==> config.mk <==
export PLATFORM = asap7
export DESIGN_NAME = alu_seq
export DESIGN_NICKNAME = d
export VERILOG_FILES = /design/src/rtl/alu_pkg.sv /design/src/rtl/alu_mul_seq.sv /design/src/rtl/alu_seq.sv
export SDC_FILE = /design/constraint.sdc
export NUM_CORES = 1
export LEC_CHECK = 0
export BUFFER_PORTS_ARGS = -buffer_cell BUFx2_ASAP7_75t_R
export CAP_MARGIN = 10
export CORE_MARGIN = 1.2
export CORE_UTILIZATION = 35
export CORNER = TC
export DETAILED_ROUTE_END_ITERATION = 10
export PLACE_DENSITY = 0.58
export SLEW_MARGIN = 20
export SYNTH_ARGS = -nofsm -noshare
export SYNTH_HDL_FRONTEND = slang
export SYNTH_HIERARCHICAL = 1
export SYNTH_MINIMUM_KEEP_SIZE = 0
export SYNTH_SLANG_ARGS = --single-unit
export TNS_END_PERCENT = 1
==> constraint.sdc <==
# times in ps, capacitances in fF
create_clock -name clk -period 1030 [get_ports clk]
set_input_delay 154.5 -clock clk [delete_from_list [all_inputs] [get_ports clk]]
set_output_delay 154.5 -clock clk [all_outputs]
set_load 2 [all_outputs]
==> src/rtl/alu_pkg.sv <==
// Shared opcodes, FSM state type and single-cycle ALU function for alu_seq.
// The function works on ALU_MAX_W-bit operands and takes the real width as an argument.
package alu_pkg;

    localparam logic [2:0] OP_AND  = 3'b000;
    localparam logic [2:0] OP_OR   = 3'b001;
    localparam logic [2:0] OP_ADD  = 3'b010;
    localparam logic [2:0] OP_SUB  = 3'b011;
    localparam logic [2:0] OP_ADDC = 3'b100;
    localparam logic [2:0] OP_SUBC = 3'b101;
    localparam logic [2:0] OP_CMP  = 3'b110;
    localparam logic [2:0] OP_MUL  = 3'b111;

    // Widest datapath the shared function supports.
    localparam int ALU_MAX_W = 64;

    typedef enum logic [1:0] {
        IDLE = 2'd0,
        MUL  = 2'd1,
        DONE = 2'd2
    } alu_state_t;

    typedef struct packed {
        logic                 carry;
        logic [ALU_MAX_W-1:0] res;
    } alu_res_t;

    // Operands must be zero-extended above bit w; only res[w-1:0] is meaningful.
    // Opcode 111 falls through to PASS here; the multiplier handles it when built.
    function automatic alu_res_t alu_calc(
        input logic [2:0]           op,
        input logic [ALU_MAX_W-1:0] a,
        input logic [ALU_MAX_W-1:0] b,
        input logic                 cflag,
        input logic [6:0]           w
    );
        logic [ALU_MAX_W:0] ea;
        logic [ALU_MAX_W:0] eb;
        logic [ALU_MAX_W:0] sum;
        logic [ALU_MAX_W:0] bin;
        alu_res_t           r;
        ea      = {1'b0, a};
        eb      = {1'b0, b};
        sum     = '0;
        bin     = '0;
        r.carry = cflag;
        r.res   = a;
        case (op)
            OP_AND: r.res = a & b;
            OP_OR:  r.res = a | b;
            OP_ADD, OP_ADDC: begin
                if (op == OP_ADDC) bin = {{ALU_MAX_W{1'b0}}, cflag};
                sum     = ea + eb + bin;
                r.res   = sum[ALU_MAX_W-1:0];
                r.carry = sum[w];
            end
            OP_SUB, OP_SUBC: begin
                // Carry flag is the inverted borrow: 1 means no borrow.
                if (op == OP_SUBC) bin = {{ALU_MAX_W{1'b0}}, ~cflag};
                sum     = ea - eb - bin;
                r.res   = sum[ALU_MAX_W-1:0];
                r.carry = (ea >= (eb + bin));
            end
            OP_CMP:  r.res = (a < b) ? {{(ALU_MAX_W-1){1'b0}}, 1'b1} : '0;
            default: r.res = a;
        endcase
        return r;
    endfunction

endpackage

==> src/rtl/alu_mul_seq.sv <==
// Iterative shift-add multiplier: one partial-product step per cycle, WIDTH steps.
// done_o is asserted combinationally during the last step, with prod_o valid alongside it.
module alu_mul_seq #(
    parameter int WIDTH = 8
) (
    input  logic               clk,
    input  logic               rst_n,
    input  logic               start_i,
    input  logic [WIDTH-1:0]   a_i,
    input  logic [WIDTH-1:0]   b_i,
    output logic               done_o,
    output logic [2*WIDTH-1:0] prod_o
);

    localparam int CNT_W = $clog2(WIDTH + 1);

    logic [WIDTH-1:0] mcand_q, mcand_d;
    logic [WIDTH-1:0] hi_q, hi_d;
    logic [WIDTH-1:0] lo_q, lo_d;
    logic [CNT_W-1:0] cnt_q, cnt_d;
    logic [WIDTH:0]   sum;
    logic [WIDTH-1:0] step_hi;
    logic [WIDTH-1:0] step_lo;

    // {hi, lo} shifts right each step; multiplier bits leave lo as product bits enter.
    always_comb begin
        sum     = {1'b0, hi_q} + (lo_q[0] ? {1'b0, mcand_q} : '0);
        step_hi = sum[WIDTH:1];
        step_lo = {sum[0], lo_q[WIDTH-1:1]};
        done_o  = (cnt_q == CNT_W'(1));
        prod_o  = {step_hi, step_lo};
    end

    always_comb begin
        mcand_d = mcand_q;
        hi_d    = hi_q;
        lo_d    = lo_q;
        cnt_d   = cnt_q;
        if (start_i) begin
            mcand_d = a_i;
            hi_d    = '0;
            lo_d    = b_i;
            cnt_d   = CNT_W'(WIDTH);
        end else if (cnt_q != '0) begin
            hi_d  = step_hi;
            lo_d  = step_lo;
            cnt_d = cnt_q - CNT_W'(1);
        end
    end

    always_ff @(posedge clk) begin
        if (!rst_n) begin
            mcand_q <= '0;
            hi_q    <= '0;
            lo_q    <= '0;
            cnt_q   <= '0;
        end else begin
            mcand_q <= mcand_d;
            hi_q    <= hi_d;
            lo_q    <= lo_d;
            cnt_q   <= cnt_d;
        end
    end

endmodule

==> src/rtl/alu_seq.sv <==
// Registered execute-unit ALU with valid/ready handshake and chained carry/zero flags.
// Define ALU_MUL_EN to make opcode 111 a multi-cycle MUL; otherwise it is PASS. WIDTH <= 64.
module alu_seq
    import alu_pkg::*;
#(
    parameter int WIDTH = 8
) (
    input  logic             clk,
    input  logic             rst_n,
    input  logic             in_valid,
    output logic             in_ready,
    input  logic [2:0]       CS,
    input  logic [WIDTH-1:0] data_a,
    input  logic [WIDTH-1:0] data_b,
    output logic             out_valid,
    input  logic             out_ready,
    output logic [WIDTH-1:0] S,
    output logic [WIDTH-1:0] S_hi,
    output logic             zero,
    output logic             carry_out
);

    alu_state_t       state_q, state_d;
    logic [WIDTH-1:0] s_q, s_d;
    logic             zero_q, zero_d;
    logic             carry_q, carry_d;
    logic             accept;
    logic             mul_op;
    logic             mul_done;
    alu_res_t         res;
    logic [WIDTH-1:0] res_lo;

    assign accept = in_valid && in_ready;
    assign res    = alu_calc(CS, ALU_MAX_W'(data_a), ALU_MAX_W'(data_b), carry_q, 7'(WIDTH));
    assign res_lo = res.res[WIDTH-1:0];

    generate
        if (WIDTH < ALU_MAX_W) begin : g_res_hi
            logic unused_res_hi;
            assign unused_res_hi = ^res.res[ALU_MAX_W-1:WIDTH];
        end
    endgenerate

`ifdef ALU_MUL_EN
    logic [WIDTH-1:0]   s_hi_q, s_hi_d;
    logic [2*WIDTH-1:0] mul_prod;

    assign mul_op = (CS == OP_MUL);
    assign S_hi   = s_hi_q;

    alu_mul_seq #(.WIDTH(WIDTH)) u_mul (
        .clk     (clk),
        .rst_n   (rst_n),
        .start_i (accept && mul_op),
        .a_i     (data_a),
        .b_i     (data_b),
        .done_o  (mul_done),
        .prod_o  (mul_prod)
    );
`else
    assign mul_op   = 1'b0;
    assign mul_done = 1'b0;
    assign S_hi     = '0;
`endif

    assign S         = s_q;
    assign zero      = zero_q;
    assign carry_out = carry_q;

    always_ff @(posedge clk) begin
        if (!rst_n) begin
            state_q <= IDLE;
        end else begin
            state_q <= state_d;
        end
    end

    always_comb begin
        state_d = state_q;
        case (state_q)
            IDLE, DONE: begin
                if (accept) begin
                    state_d = mul_op ? MUL : DONE;
                end else if (state_q == DONE && out_ready) begin
                    state_d = IDLE;
                end
            end
            MUL:     if (mul_done) state_d = DONE;
            default: state_d = IDLE;
        endcase
    end

    always_comb begin
        out_valid = (state_q == DONE);
        in_ready  = (state_q == IDLE) || (state_q == DONE && out_ready);
    end

    // Result and flags only move on a single-cycle accept or MUL completion.
    always_comb begin
        s_d     = s_q;
        zero_d  = zero_q;
        carry_d = carry_q;
`ifdef ALU_MUL_EN
        s_hi_d  = s_hi_q;
`endif
        if (accept && !mul_op) begin
            s_d     = res_lo;
            zero_d  = (res_lo == '0);
            carry_d = res.carry;
`ifdef ALU_MUL_EN
            s_hi_d  = '0;
`endif
        end
`ifdef ALU_MUL_EN
        if (mul_done) begin
            s_d     = mul_prod[WIDTH-1:0];
            s_hi_d  = mul_prod[2*WIDTH-1:WIDTH];
            zero_d  = (mul_prod == '0);
            carry_d = (mul_prod[2*WIDTH-1:WIDTH] != '0);
        end
`endif
    end

    always_ff @(posedge clk) begin
        if (!rst_n) begin
            s_q     <= '0;
            zero_q  <= 1'b1;
            carry_q <= 1'b0;
`ifdef ALU_MUL_EN
            s_hi_q  <= '0;
`endif
        end else begin
            s_q     <= s_d;
            zero_q  <= zero_d;
            carry_q <= carry_d;
`ifdef ALU_MUL_EN
            s_hi_q  <= s_hi_d;
`endif
        end
    end

endmodule

==> summary.md, run 1 <==
| Metric | Value |
|---|---|
| Status | complete, no violations |
| Critical path required time | between 1000 and 1500 ps |
| CP startpoint kind | input pin |
| FP Rows | 34 |
| Worst slew margin | roughly 76% |
| Num ports | 43 |
| Diodes inserted | 0 |
| Crit path DAT | roughly 570 ps |
| Hold slack | roughly 60 ps |
| FF-to-FF setup slack | roughly 600 ps |
| Crit path time final | 539 ps |
| Sw power | 24.4 uW |
| Ys Warns | 32 |
| Hold path depth | 1 |
| Port bufs | 34 |
| Peak supply drop | between 400 and 500 uV |
| WL final | about 660 um |
| Worst Setup End Kind | flip-flop |
| Clk pin slew, worst setup/hold paths | a little over 20 ps |
| First-pass GRT wire length | around 1.0 mm |
| H-tree depth | 1 |
| Nets | ~320 |
| Maxcap violations | 0 |
| DRC | 0 |
| Worst Path Class, Setup | in -> reg |
| Post-Synthesis Cell Area | a little over 30 sq um |
| Vias in the first global route | roughly 2200 |
| Top-area cell type share of the netlist area | 10.4% |
| Die width | approximately 12 um |
| Synth Register Bits | 11 |
| TritonCTS clock tree | built |
| Clock skew | 2.13 ps |
| WL/cell | ~1.9 um |
| Hold-fix buffers, CTS | 0 |
| Clk root buf | BUFx2 |
| Fin Setup TNS | 0 ps |
| Main synth FF type | DFFHQNx1 |
| Worst-path maximum fanout | 9 |
| Fraction of layout cells with a size suffix above 1 | 45.8% |
| CTS max path bufs | 2 |
| Via/cell ratio | 6.82 |
| Top cells by area, synth | DFFHQNx1 (10%), XNOR2x2 (7.8%), MAJx2 (7.6%), AND2x2 (5.1%), AO21x1 (5.1%) |
| Cells after DPL | 350 |
| Combinational Power Share | between 60 and 70% |
| Syn-to-layout area delta | 8.78% |
| Total die area | between 100 and 150 sq um |
| Detailed Routing Iterations Pass 1 | 3 |
| Initial Util | between 30% and 40% |
| Pint | about 37 uW |
| Worst hold path class | reg -> reg |
| Worst Max-Slew Pin Slew | about 77 ps |
| Fin crit share | a little over half |
| Clk pwr share | a little over an eighth |
| DR vias | about 2400 |
| Core area | between 80 and 90 sq um |
| HP Start | S[5] |
| First-iteration detailed-routing DRC count | about 70 |
| PwrDens | 1830 nW/um^2 |
| Setup Fix Bufs, Post-CTS | 0 |
| Sequential-to-total area share from yosys stat | between 10 and 15% |
| Count of cell types in the netlist | 42 |
| RSZ-0062 raised after global routing | no |
| Worst reg2reg startpoint | carry_out |
| GPL Wtd Cong | roughly 0.54 |
| Largest net degree at the start of global routing | 21 |
| Mapped Cells | around 270 |
| Worst Reg-to-Reg Cells | 12 |
| Final number of hold-violating endpoints | 0 |
| Yosys top cell by area | DFFHQNx1 |
| Total GRT Usage | around 5.6% |
| Layout Cells excl Fill | roughly 350 |
| TritonCTS Buffers | 3 |
| Fmax | 1.86 GHz |
| Post-layout util | 39.2% |
| Final slew viol count | 0 |
| Worst R2R End | zero |
| Hold Crit Endpoint | S[5] |
| P_leak | between 0.02 and 0.025 uW |
| Antenna-violating nets left | 0 |
| Sw frac | about two fifths |
| Die Y | about 12 um |
| Clock sink total | 11 |
| Endpoints failing setup | 0 |
| Worst-Skew Late Latency | roughly 40 ps |
| Post-synth ARST share | 0% |
| GRT overflow | 0 |
| Sequential share of power | a little under a quarter |
| Post-DP HPWL | ~550 um |
| Number of fill cells in the layout | between 400 and 500 |
| Avg Inst Size Synth | ~0.12 sq um |
| CTS resizes | 0 |
==> metrics by stage <==
| stage | setup slack [ps] | power, uW | instance area (sq um) |
|---|---|---|---|
| after detailed placement | 448 | 53.7 | 33.3 |
| after global placement | 439 | 53.7 | 33.3 |
| after floorplan | 468 | 49.2 | 31.2 |
| after global routing | 473 | 63.7 | 33.6 |
| after CTS | 496 | 61.5 | 33.6 |
| final | 491 | 61.3 | 33.6 |
==> cells in the final DEF, fill, tap and decap left out, types with 7 or more instances in the layout <==
cell type,count
AO221x1,8
AND3x1,12
OA211x2,11
NAND2x1,10
DFFHQNx1,11
NOR2x1,7
AO21x1,18
TIELOx1,8
INVx1,36
XNOR2x2,15
AND2x2,18
MAJx2,18
XOR2x2,8
BUFx2,38
==> flip-flops by register name, indices dropped and copies added (netlist names) <==
name,cells
zero,1
S,8
carry_out,1
state_q,1
==> power by group through the flow <==
stage / sequential (uW) / clock, uW / combinational, uW
after global placement: 15.1 / 0 / 38.7
after CTS: 14.6 / 8.22 / 38.7
after global routing: 14.6 / 8.56 / 40.5
after detailed placement: 15.1 / 0 / 38.6
after floorplan: 15.0 / 0 / 34.2
final: 14.6 / 8.10 / 38.7
==> kinds of logic after synthesis <==
kind of cell / synth area share, %
AND/OR/NAND/NOR: 22.4
AO/OA/AOI/OAI: 30.7
buffers and inverters: 12.9
XOR/XNOR: 12.5
adder cells (fa/ha/maj): 11.0
flip-flops: 10.4
other: 0.142
==> critical path, stage by stage <==
cell	delay [ps]
BUFx2	29
INVx1	27
OR4x1	41
INVx1	14
FAx1	18
INVx1	21
FAx1	31
FAx1	67
AO21x1	32
AO32x1	30
AO21x1	27
NOR3x1	17
AND4x1	35
AO31x2	22
==> layer usage <==
metal  GRT usage (%)  routed length, um  vias to the layer above  part of all wire (%)
M1                 -                  -                      952                     -
M2              13.7                274                     1338                    42
M3              10.9                308                      100                    47
M4              1.01                 46                       25                   7.0
M5              1.70                 28                        0                   4.3
M6                 0                  0                        0                     0
M7                 0                  0                        -                     0
==> synth_stat cells, drive strengths merged, types with 6 or more instances <==
cell type	number
AND2	19
AND3	12
AND4	6
AO21	18
AO221	8
AOI21	6
BUF	27
DFFHQN	11
INV	37
MAJ	18
NAND2	10
NOR2	7
OA211	11
OR4	6
XNOR2	16
XOR2	8
==> how the worst max path moves through the flow <==
stage	slack [ps]	end	start	depth (start not counted)
after detailed placement	448	zero	CS[2]	14
after global routing	473	zero	CS[2]	14
after floorplan	468	zero	CS[0]	15
after global placement	439	zero	CS[2]	14
final	491	zero	CS[2]	14
after CTS	496	zero	CS[2]	14
==> layout make-up <==
class	instances	area (sq um)	share of cell area [%]
tie	8	0.350	1.04
sequential	11	3.21	9.55
timing repair buffer	34	2.48	7.38
inverter	37	1.63	4.86
tap	68	1.98	5.90
multi-input combinational	192	23.6	70.4
clock buffer	4	0.292	0.868
(Power assumes the default switching activity.)
==> inputs of run 2 (changes only) <==
--- a/config.mk
+++ b/config.mk
@@ -5,6 +5,7 @@
 export SDC_FILE = /design/constraint.sdc
 export NUM_CORES = 1
 export LEC_CHECK = 0
+export ABC_AREA = 1
 export BUFFER_PORTS_ARGS = -buffer_cell BUFx2_ASAP7_75t_R
 export CAP_MARGIN = 10
 export CORE_MARGIN = 1.2
==> constraint.sdc (replaced) <==
# times in ps, capacitances in fF
create_clock -name clk -period 538 [get_ports clk]
set_input_delay 80.7 -clock clk [delete_from_list [all_inputs] [get_ports clk]]
set_output_delay 80.7 -clock clk [all_outputs]
set_load 2 [all_outputs]
==> run 2 against run 1 <==
  * Clock power increased by 90%
  * Via count increased by 1.2%
  * Sequential share of layout area decreased by 0.55 points
  * Largest power group unchanged
==> summary.md, run 2 <==
| Metric | Value |
|---|---|
| FP Rows | 34 (unchanged) |
| Post-Synthesis Cell Area | 32.2 sq um (was 30.9 sq um) |
| First-iteration detailed-routing DRC count | 30 (was 69) |
| Total die area | 144 sq um (was 139 sq um) |
| Maxcap violations | 0 (unchanged) |
| H-tree depth | 1 (unchanged) |
| DRC | 0 (unchanged) |
| Clk pin slew, worst setup/hold paths | 21 ps (about the same) |
| DP Area | 35.4 sq um (was 33.3 sq um) |
| Ys Warns | 32 (unchanged) |
| Count of cell types in the netlist | 40 (was 42) |
| PwrDens | 3280 nW/um^2 (was 1830 nW/um^2) |
| GRT overflow | 0 (unchanged) |
| Total GRT Usage | 5.31% (was 5.64%) |
| Fraction of layout cells with a size suffix above 1 | 34.7% (was 45.8%) |
| Cells after DPL | 401 (was 350) |
| Most common cell on crit path | FAx1 |
| Worst Reg-to-Reg Cells | 13 (was 12) |
| Number of flip-flops in the largest register | 8 (unchanged) |
| Crit path time final | between 400 and 500 ps |
| Die width | 12.0 um (was 11.8 um) |
| Largest net degree at the start of global routing | 11 (was 21) |
| CTS resizes | 0 (unchanged) |
| DR vias | 2444 (was 2415) |
| TritonCTS Buffers | 3 (unchanged) |
| Die Y | 12.0 um (was 11.8 um) |
| Worst slew margin | 76.7% (was 76.0%) |
| Most common cell after layout, fill and taps aside | INVx1 (was BUFx2) |
| Setup Fix Bufs, Post-CTS | 0 (unchanged) |
| Fin crit share | between 70 and 80% |
| Endpoints failing setup | 0 (unchanged) |
| CP startpoint kind | input pin (unchanged) |
| Final slew viol count | 0 (unchanged) |
| Most frequent cell after synthesis | INVx1 (unchanged) |
| Clock sink total | 11 (unchanged) |
| Post-DP HPWL | 564 um (was 547 um) |
| Worst Path Class, Setup | in -> reg (unchanged) |
| Worst-path maximum fanout | 4 (was 9) |
| Detailed Routing Iterations Pass 1 | 4 (was 3) |
| Yosys top cell by area | DFFHQNx1 (unchanged) |
| Peak supply drop | 1020 uV (was 452 uV) |
| CTS max path bufs | 2 (unchanged) |
| Worst-Skew Late Latency | 40 ps (about the same) |
| Worst hold path class | reg -> reg (unchanged) |
| GPL Wtd Cong | 0.584 (was 0.541) |
| Layout Cells excl Fill | 405 (was 354) |
| First-pass GRT wire length | 1.04 mm (about the same) |
| Final number of hold-violating endpoints | 0 (unchanged) |
| Core area | 87.2 sq um (was 85.8 sq um) |
| Synth cell count leaders | INVx1 (46), NOR2x1 (34), NAND2x1 (25), AO21x1 (23), AND2x2 (22) (was INVx1 (36), BUFx2 (21), AND2x2 (18), AO21x1 (18), MAJx2 (18)) |
| Status | complete, no violations (unchanged) |
| Worst Setup End Kind | flip-flop (unchanged) |
| Crit path max-delay cell type | FAx1 (unchanged) |
| Fin Setup TNS | 0 ps (unchanged) |
| Synth Register Bits | 11 (unchanged) |
| Main synth FF type | DFFHQNx1 (unchanged) |
| Commonest cells after routing, fill and taps aside | INVx1 (46), BUFx2 (38), NOR2x1 (34) (was BUFx2 (38), INVx1 (36), AND2x2 (18), AO21x1 (18), MAJx2 (18)) |
| Antenna-violating nets left | 0 (unchanged) |
| Hold-fix buffers, CTS | 0 (unchanged) |
| Fmax | around 2.4 GHz |
| Top cells by area, synth | DFFHQNx1 (10%), NOR2x1 (9.2%), NAND2x1 (6.8%), AOI21x1 (6.5%), OA21x2 (6.3%) (was DFFHQNx1 (10%), XNOR2x2 (7.8%), MAJx2 (7.6%), AND2x2 (5.1%), AO21x1 (5.1%)) |
| Sequential-to-total area share from yosys stat | 9.97% (was 10.4%) |
| WP depth | 15 (was 14) |
| Nets | 366 (was 315) |
| Hold path depth | 1 (unchanged) |
| Port bufs | 34 (unchanged) |
| Crit path DAT | 437 ps (was 567 ps) |
| Clk root buf | BUFx2 (unchanged) |
| Final Cell Area | 35.6 sq um (was 33.6 sq um) |
| CP top delay family | simple AND/OR/NAND/NOR gates (was adder cells) |
| Buf+Inv Stages, Crit Path | 3 (was 4) |
| Post-layout util | 40.9% (was 39.2%) |
| Top-area cell type share of the netlist area | 9.97% (was 10.4%) |
| Avg Inst Size Synth | 0.105 sq um (was 0.115 sq um) |
| Syn-to-layout area delta | 10.8% (was 8.78%) |
| Clock skew | 2.18 ps (was 2.13 ps) |
| Diodes inserted | 0 (unchanged) |
| Mapped Cells | 307 (was 268) |
| WL final | 642 um (was 657 um) |
| Num ports | 43 (unchanged) |
| Vias in the first global route | 2348 (was 2239) |
| CP max stage delay | 59 ps (was 67 ps) |
| P_leak | 0.0259 uW (was 0.0233 uW) |
| Post-synth ARST share | 0% (unchanged) |
| Via/cell ratio | 6.03 (was 6.82) |
| Power Total | 117 uW (was 61.3 uW) |
| RSZ-0062 raised after global routing | no (unchanged) |
| Worst Max-Slew Pin Slew | 74.7 ps (was 76.7 ps) |
| Critical-path cell list | BUFx2 > INVx2 > AND3x1 > AND2x2 > FAx1 > INVx1 > FAx1 > FAx1 > AO21x1 > OR4x1 > NOR2x1 > NAND2x1 > NOR3x1 > NAND3x1 > OAI21x1 (was BUFx2 > INVx1 > OR4x1 > INVx1 > FAx1 > INVx1 > FAx1 > FAx1 > AO21x1 > AO32x1 > AO21x1 > NOR3x1 > AND4x1 > AO31x2) |
| Initial Util | 36.9% (was 36.0%) |
| Critical path required time | 565 ps (was 1058 ps) |
| WL/cell | 1.59 um (was 1.86 um) |
| TritonCTS clock tree | built (unchanged) |
run 2: routing by layer:
metal	GRT usage (%)	vias to the layer above	wire, um
M3	10.5	91	302
M4	1.14	24	37
M7	0	-	0
M5	1.34	0	24
M6	0	0	0
M1	-	1010	-
M2	12.7	1319	278
run 2: area by class of cell:
type,instances,area (sq um)
Fill cell,479,51.6
Tap cell,68,1.98
Timing Repair Buffer,34,2.48
Sequential cell,11,3.21
Tie cell,8,0.350
Multi-Input combinational cell,220,24.4
Inverter,60,2.95
Clock buffer,4,0.292
run 2: metrics by stage:
stage	hold slack [ps]	worst slack (ps)
global placement	58.6	87.4
detailed placement	58.9	81.7
global route	61.7	114
finish	58.2	129
CTS	58.9	129
floorplan	56.5	118
run 2: power by group:
group / switching, uW / internal [uW]
sequential: 1.02 / 26.8
clock: 7.91 / 7.53
combinational: 42.1 / 31.5
run 2: worst paths after layout:
kind              slack (ps)      start    to
setup / recovery         129      CS[1]  zero
hold / removal            58       S[5]  S[5]
setup reg to reg         145  carry_out  zero
hold reg to reg           58       S[5]  S[5]
run 2: logic make-up (layout without fill, tap and decap cells):
group	count (synthesis)	after routing	share of synthesized area, %
AO/OA/AOI/OAI	89	89	30.4
flip-flops	11	11	9.97
other	1	8	0.136
XOR/XNOR	14	14	7.07
buffers and inverters	75	98	14.1
AND/OR/NAND/NOR	111	111	34.8
adder cells (fa/ha/maj)	6	6	3.58
==> inputs of run 3 (changes only) <==
--- a/config.mk
+++ b/config.mk
@@ -5,7 +5,7 @@
 export SDC_FILE = /design/constraint.sdc
 export NUM_CORES = 1
 export LEC_CHECK = 0
-export ABC_AREA = 1
+export ABC_AREA = 0
 export BUFFER_PORTS_ARGS = -buffer_cell BUFx2_ASAP7_75t_R
 export CAP_MARGIN = 10
 export CORE_MARGIN = 1.2
==> constraint.sdc (replaced) <==
# times in ps, capacitances in fF
create_clock -name clk -period 409 [get_ports clk]
set_input_delay 61.35 -clock clk [delete_from_list [all_inputs] [get_ports clk]]
set_output_delay 61.35 -clock clk [all_outputs]
set_load 2 [all_outputs]
==> run 3 against run 2 <==
  * The flow now finishes with violations (setup timing)
  * Non-clock buffer count grew 19
  * Register-to-register slack lost 150 ps
  * Sequential cell count is the same
  * Worst hold slack lost 13 ps
  * Setup slack lost 140 ps
  * Clock skew is essentially flat
  * Sequential power grew 32%
  * Power grew 37%
  * Combinational power grew 40%
  * Cell count shrank 7.9%
  * First-iteration DRC count grew 27%
==> summary.md, run 3 (synthesized netlist as in run 1, its figures left out) <==
| Metric | Value |
|---|---|
| Critical path required time | 437 ps (was 565 ps) |
| DRC | 0 (unchanged) |
| Initial Util | 36.0% (was 36.9%) |
| Register Area | 3.21 sq um (unchanged) |
| Clock sink total | 11 (unchanged) |
| Largest net degree at the start of global routing | 12 (was 11) |
| Worst hold path class | in -> reg (was reg -> reg) |
| Total die area | 139 sq um (was 144 sq um) |
| Crit path DAT | 445 ps (was 437 ps) |
| Status | finished with violations (was complete, no violations) |
| Routed wl M4 | 55 um (was 37 um) |
| Detailed Routing Iterations Pass 1 | 3 (was 4) |
| Maxcap violations | 0 (unchanged) |
| Clk root buf | BUFx2 (unchanged) |
| Worst Path Class, Setup | reg -> reg (was in -> reg) |
| Hold slack | 45.2 ps (was 58.2 ps) |
| Vias in the first global route | 2325 (was 2348) |
| Failing checks | setup timing |
| First-iteration detailed-routing DRC count | 38 (was 30) |
| DR vias | 2494 (was 2444) |
| Crit path time final | 416 ps |
| GPL Wtd Cong | 0.579 (was 0.584) |
| Fraction of layout cells with a size suffix above 1 | 49.8% (was 34.7%) |
| Worst slew margin | 76.9% (was 76.7%) |
| WL final | 672 um (was 642 um) |
| Fin crit share | 102% |
| Final WS setup | -7.39 ps (was 129 ps) |
| Die width | 11.8 um (was 12.0 um) |
| Num ports | 43 (unchanged) |
| Highest metal used | M5 (unchanged) |
| Clk pin slew, worst setup/hold paths | 21 ps (about the same) |
| M3 WL | 310 um (was 302 um) |
| CTS max path bufs | 2 (unchanged) |
| Most common cell after layout, fill and taps aside | BUFx2 (was INVx1) |
| Antenna-violating nets left | 0 (unchanged) |
| First-pass GRT wire length | 1.04 mm (about the same) |
| GRT overflow | 0 (unchanged) |
| Total GRT Usage | 5.62% (was 5.31%) |
| Worst Reg-to-Reg Cells | 13 (unchanged) |
| P_leak | 0.0255 uW (was 0.0259 uW) |
| Diodes inserted | 0 (unchanged) |
| FP Rows | 34 (unchanged) |
| TritonCTS clock tree | built (unchanged) |
| CP startpoint kind | flip-flop (was input pin) |
| Area of the multi-input gates | 23.6 sq um (was 24.4 sq um) |
| Fin Setup TNS | -7.39 ps (was 0 ps) |
| Syn-to-layout area delta | 14.4% (was 10.8%) |
| Cells after DPL | 369 (was 401) |
| Port bufs | 34 (unchanged) |
| Number of fill cells in the layout | 492 (was 479) |
| Worst-path maximum fanout | 2 (was 4) |
| Power Total | 160 uW (was 117 uW) |
| Commonest cells after routing, fill and taps aside | BUFx2 (38), INVx1 (34) (was INVx1 (46), BUFx2 (38), NOR2x1 (34)) |
| Fmax | 2.40 GHz |
| Number of flip-flops in the largest register | 8 (unchanged) |
| TritonCTS Buffers | 3 (unchanged) |
| Post-layout util | 41.2% (was 40.9%) |
| PwrDens | 4530 nW/um^2 (was 3280 nW/um^2) |
| Nets | 334 (was 366) |
| Endpoints failing setup | 1 (was 0) |
| Peak supply drop | 1660 uV (was 1020 uV) |
| Worst Setup End Kind | flip-flop (unchanged) |
| Worst-Skew Late Latency | 39 ps (was 40 ps) |
| Clock skew | 2.21 ps (was 2.18 ps) |
| RSZ-0062 raised after global routing | yes (was no) |
| Hold path depth | 2 (was 1) |
| WL/cell | 1.80 um (was 1.59 um) |
| Final number of hold-violating endpoints | 0 (unchanged) |
| M2 Wirelength | 274 um (was 278 um) |
| Core area | 85.8 sq um (was 87.2 sq um) |
| Die Y | 11.8 um (was 12.0 um) |
| Post-DP HPWL | 560 um (was 564 um) |
| Layout Cells excl Fill | 373 (was 405) |
| H-tree depth | 1 (unchanged) |
| Worst Max-Slew Pin Slew | 73.9 ps (was 74.7 ps) |
| Final slew viol count | 0 (unchanged) |
| Via/cell ratio | 6.69 (was 6.03) |
==> run 3: report_power, final <==
part	switching, uW	internal, uW
combinational	50.9	52.3
clock	10.3	9.90
sequential	1.13	35.5
==> run 3: final timing paths <==
path | slack (ps) | to | from
setup / recovery | -7 | zero | carry_out
setup reg to reg | -7 | zero | carry_out
hold / removal | 45 | carry_out | rst_n
hold reg to reg | 58 | S[5] | S[5]
==> run 3: repair_timing <==
item / CTS / global route
endpoints found under the setup margin: 1 / 5
resized for setup: 0 / 1
pin swaps: 7 / 5
hold buffers: 0 / 0
setup buffers: 0 / 0
==> run 3: final cells by class <==
type / instances / share of cell area, %
clock buffer: 4 / 0.825
inverter: 37 / 4.70
multi-input combinational: 192 / 66.9
sequential: 11 / 9.08
tap: 68 / 5.61
tie: 8 / 0.990
timing repair buffer: 53 / 11.9
==> run 3: layer usage <==
layer,up-vias,track usage (%)
M1,990,-
M2,1359,13.3
M3,118,11.2
M4,27,0.984
M5,0,1.76
M6,0,0
M7,-,0
==> run 3: critical path: stages (launching register included) <==
cell	delay (ps)
DFFHQNx1	59
OR4x1	22
INVx2	9
FAx1	21
INVx1	22
FAx1	40
INVx1	20
MAJx2	35
OA221x2	32
OR3x1	34
XNOR2x2	29
AOI221x1	22
AND4x1	37
AO31x2	22
==> run 3: per-stage QoR <==
stage | worst slack (ps) | cell area (sq um)
detailed placement | -48.5 | 35.0
global placement | -40.5 | 35.0
finish | -7.39 | 35.3
CTS | -8.52 | 35.3
global route | -23.2 | 35.3
floorplan | -33.4 | 31.6
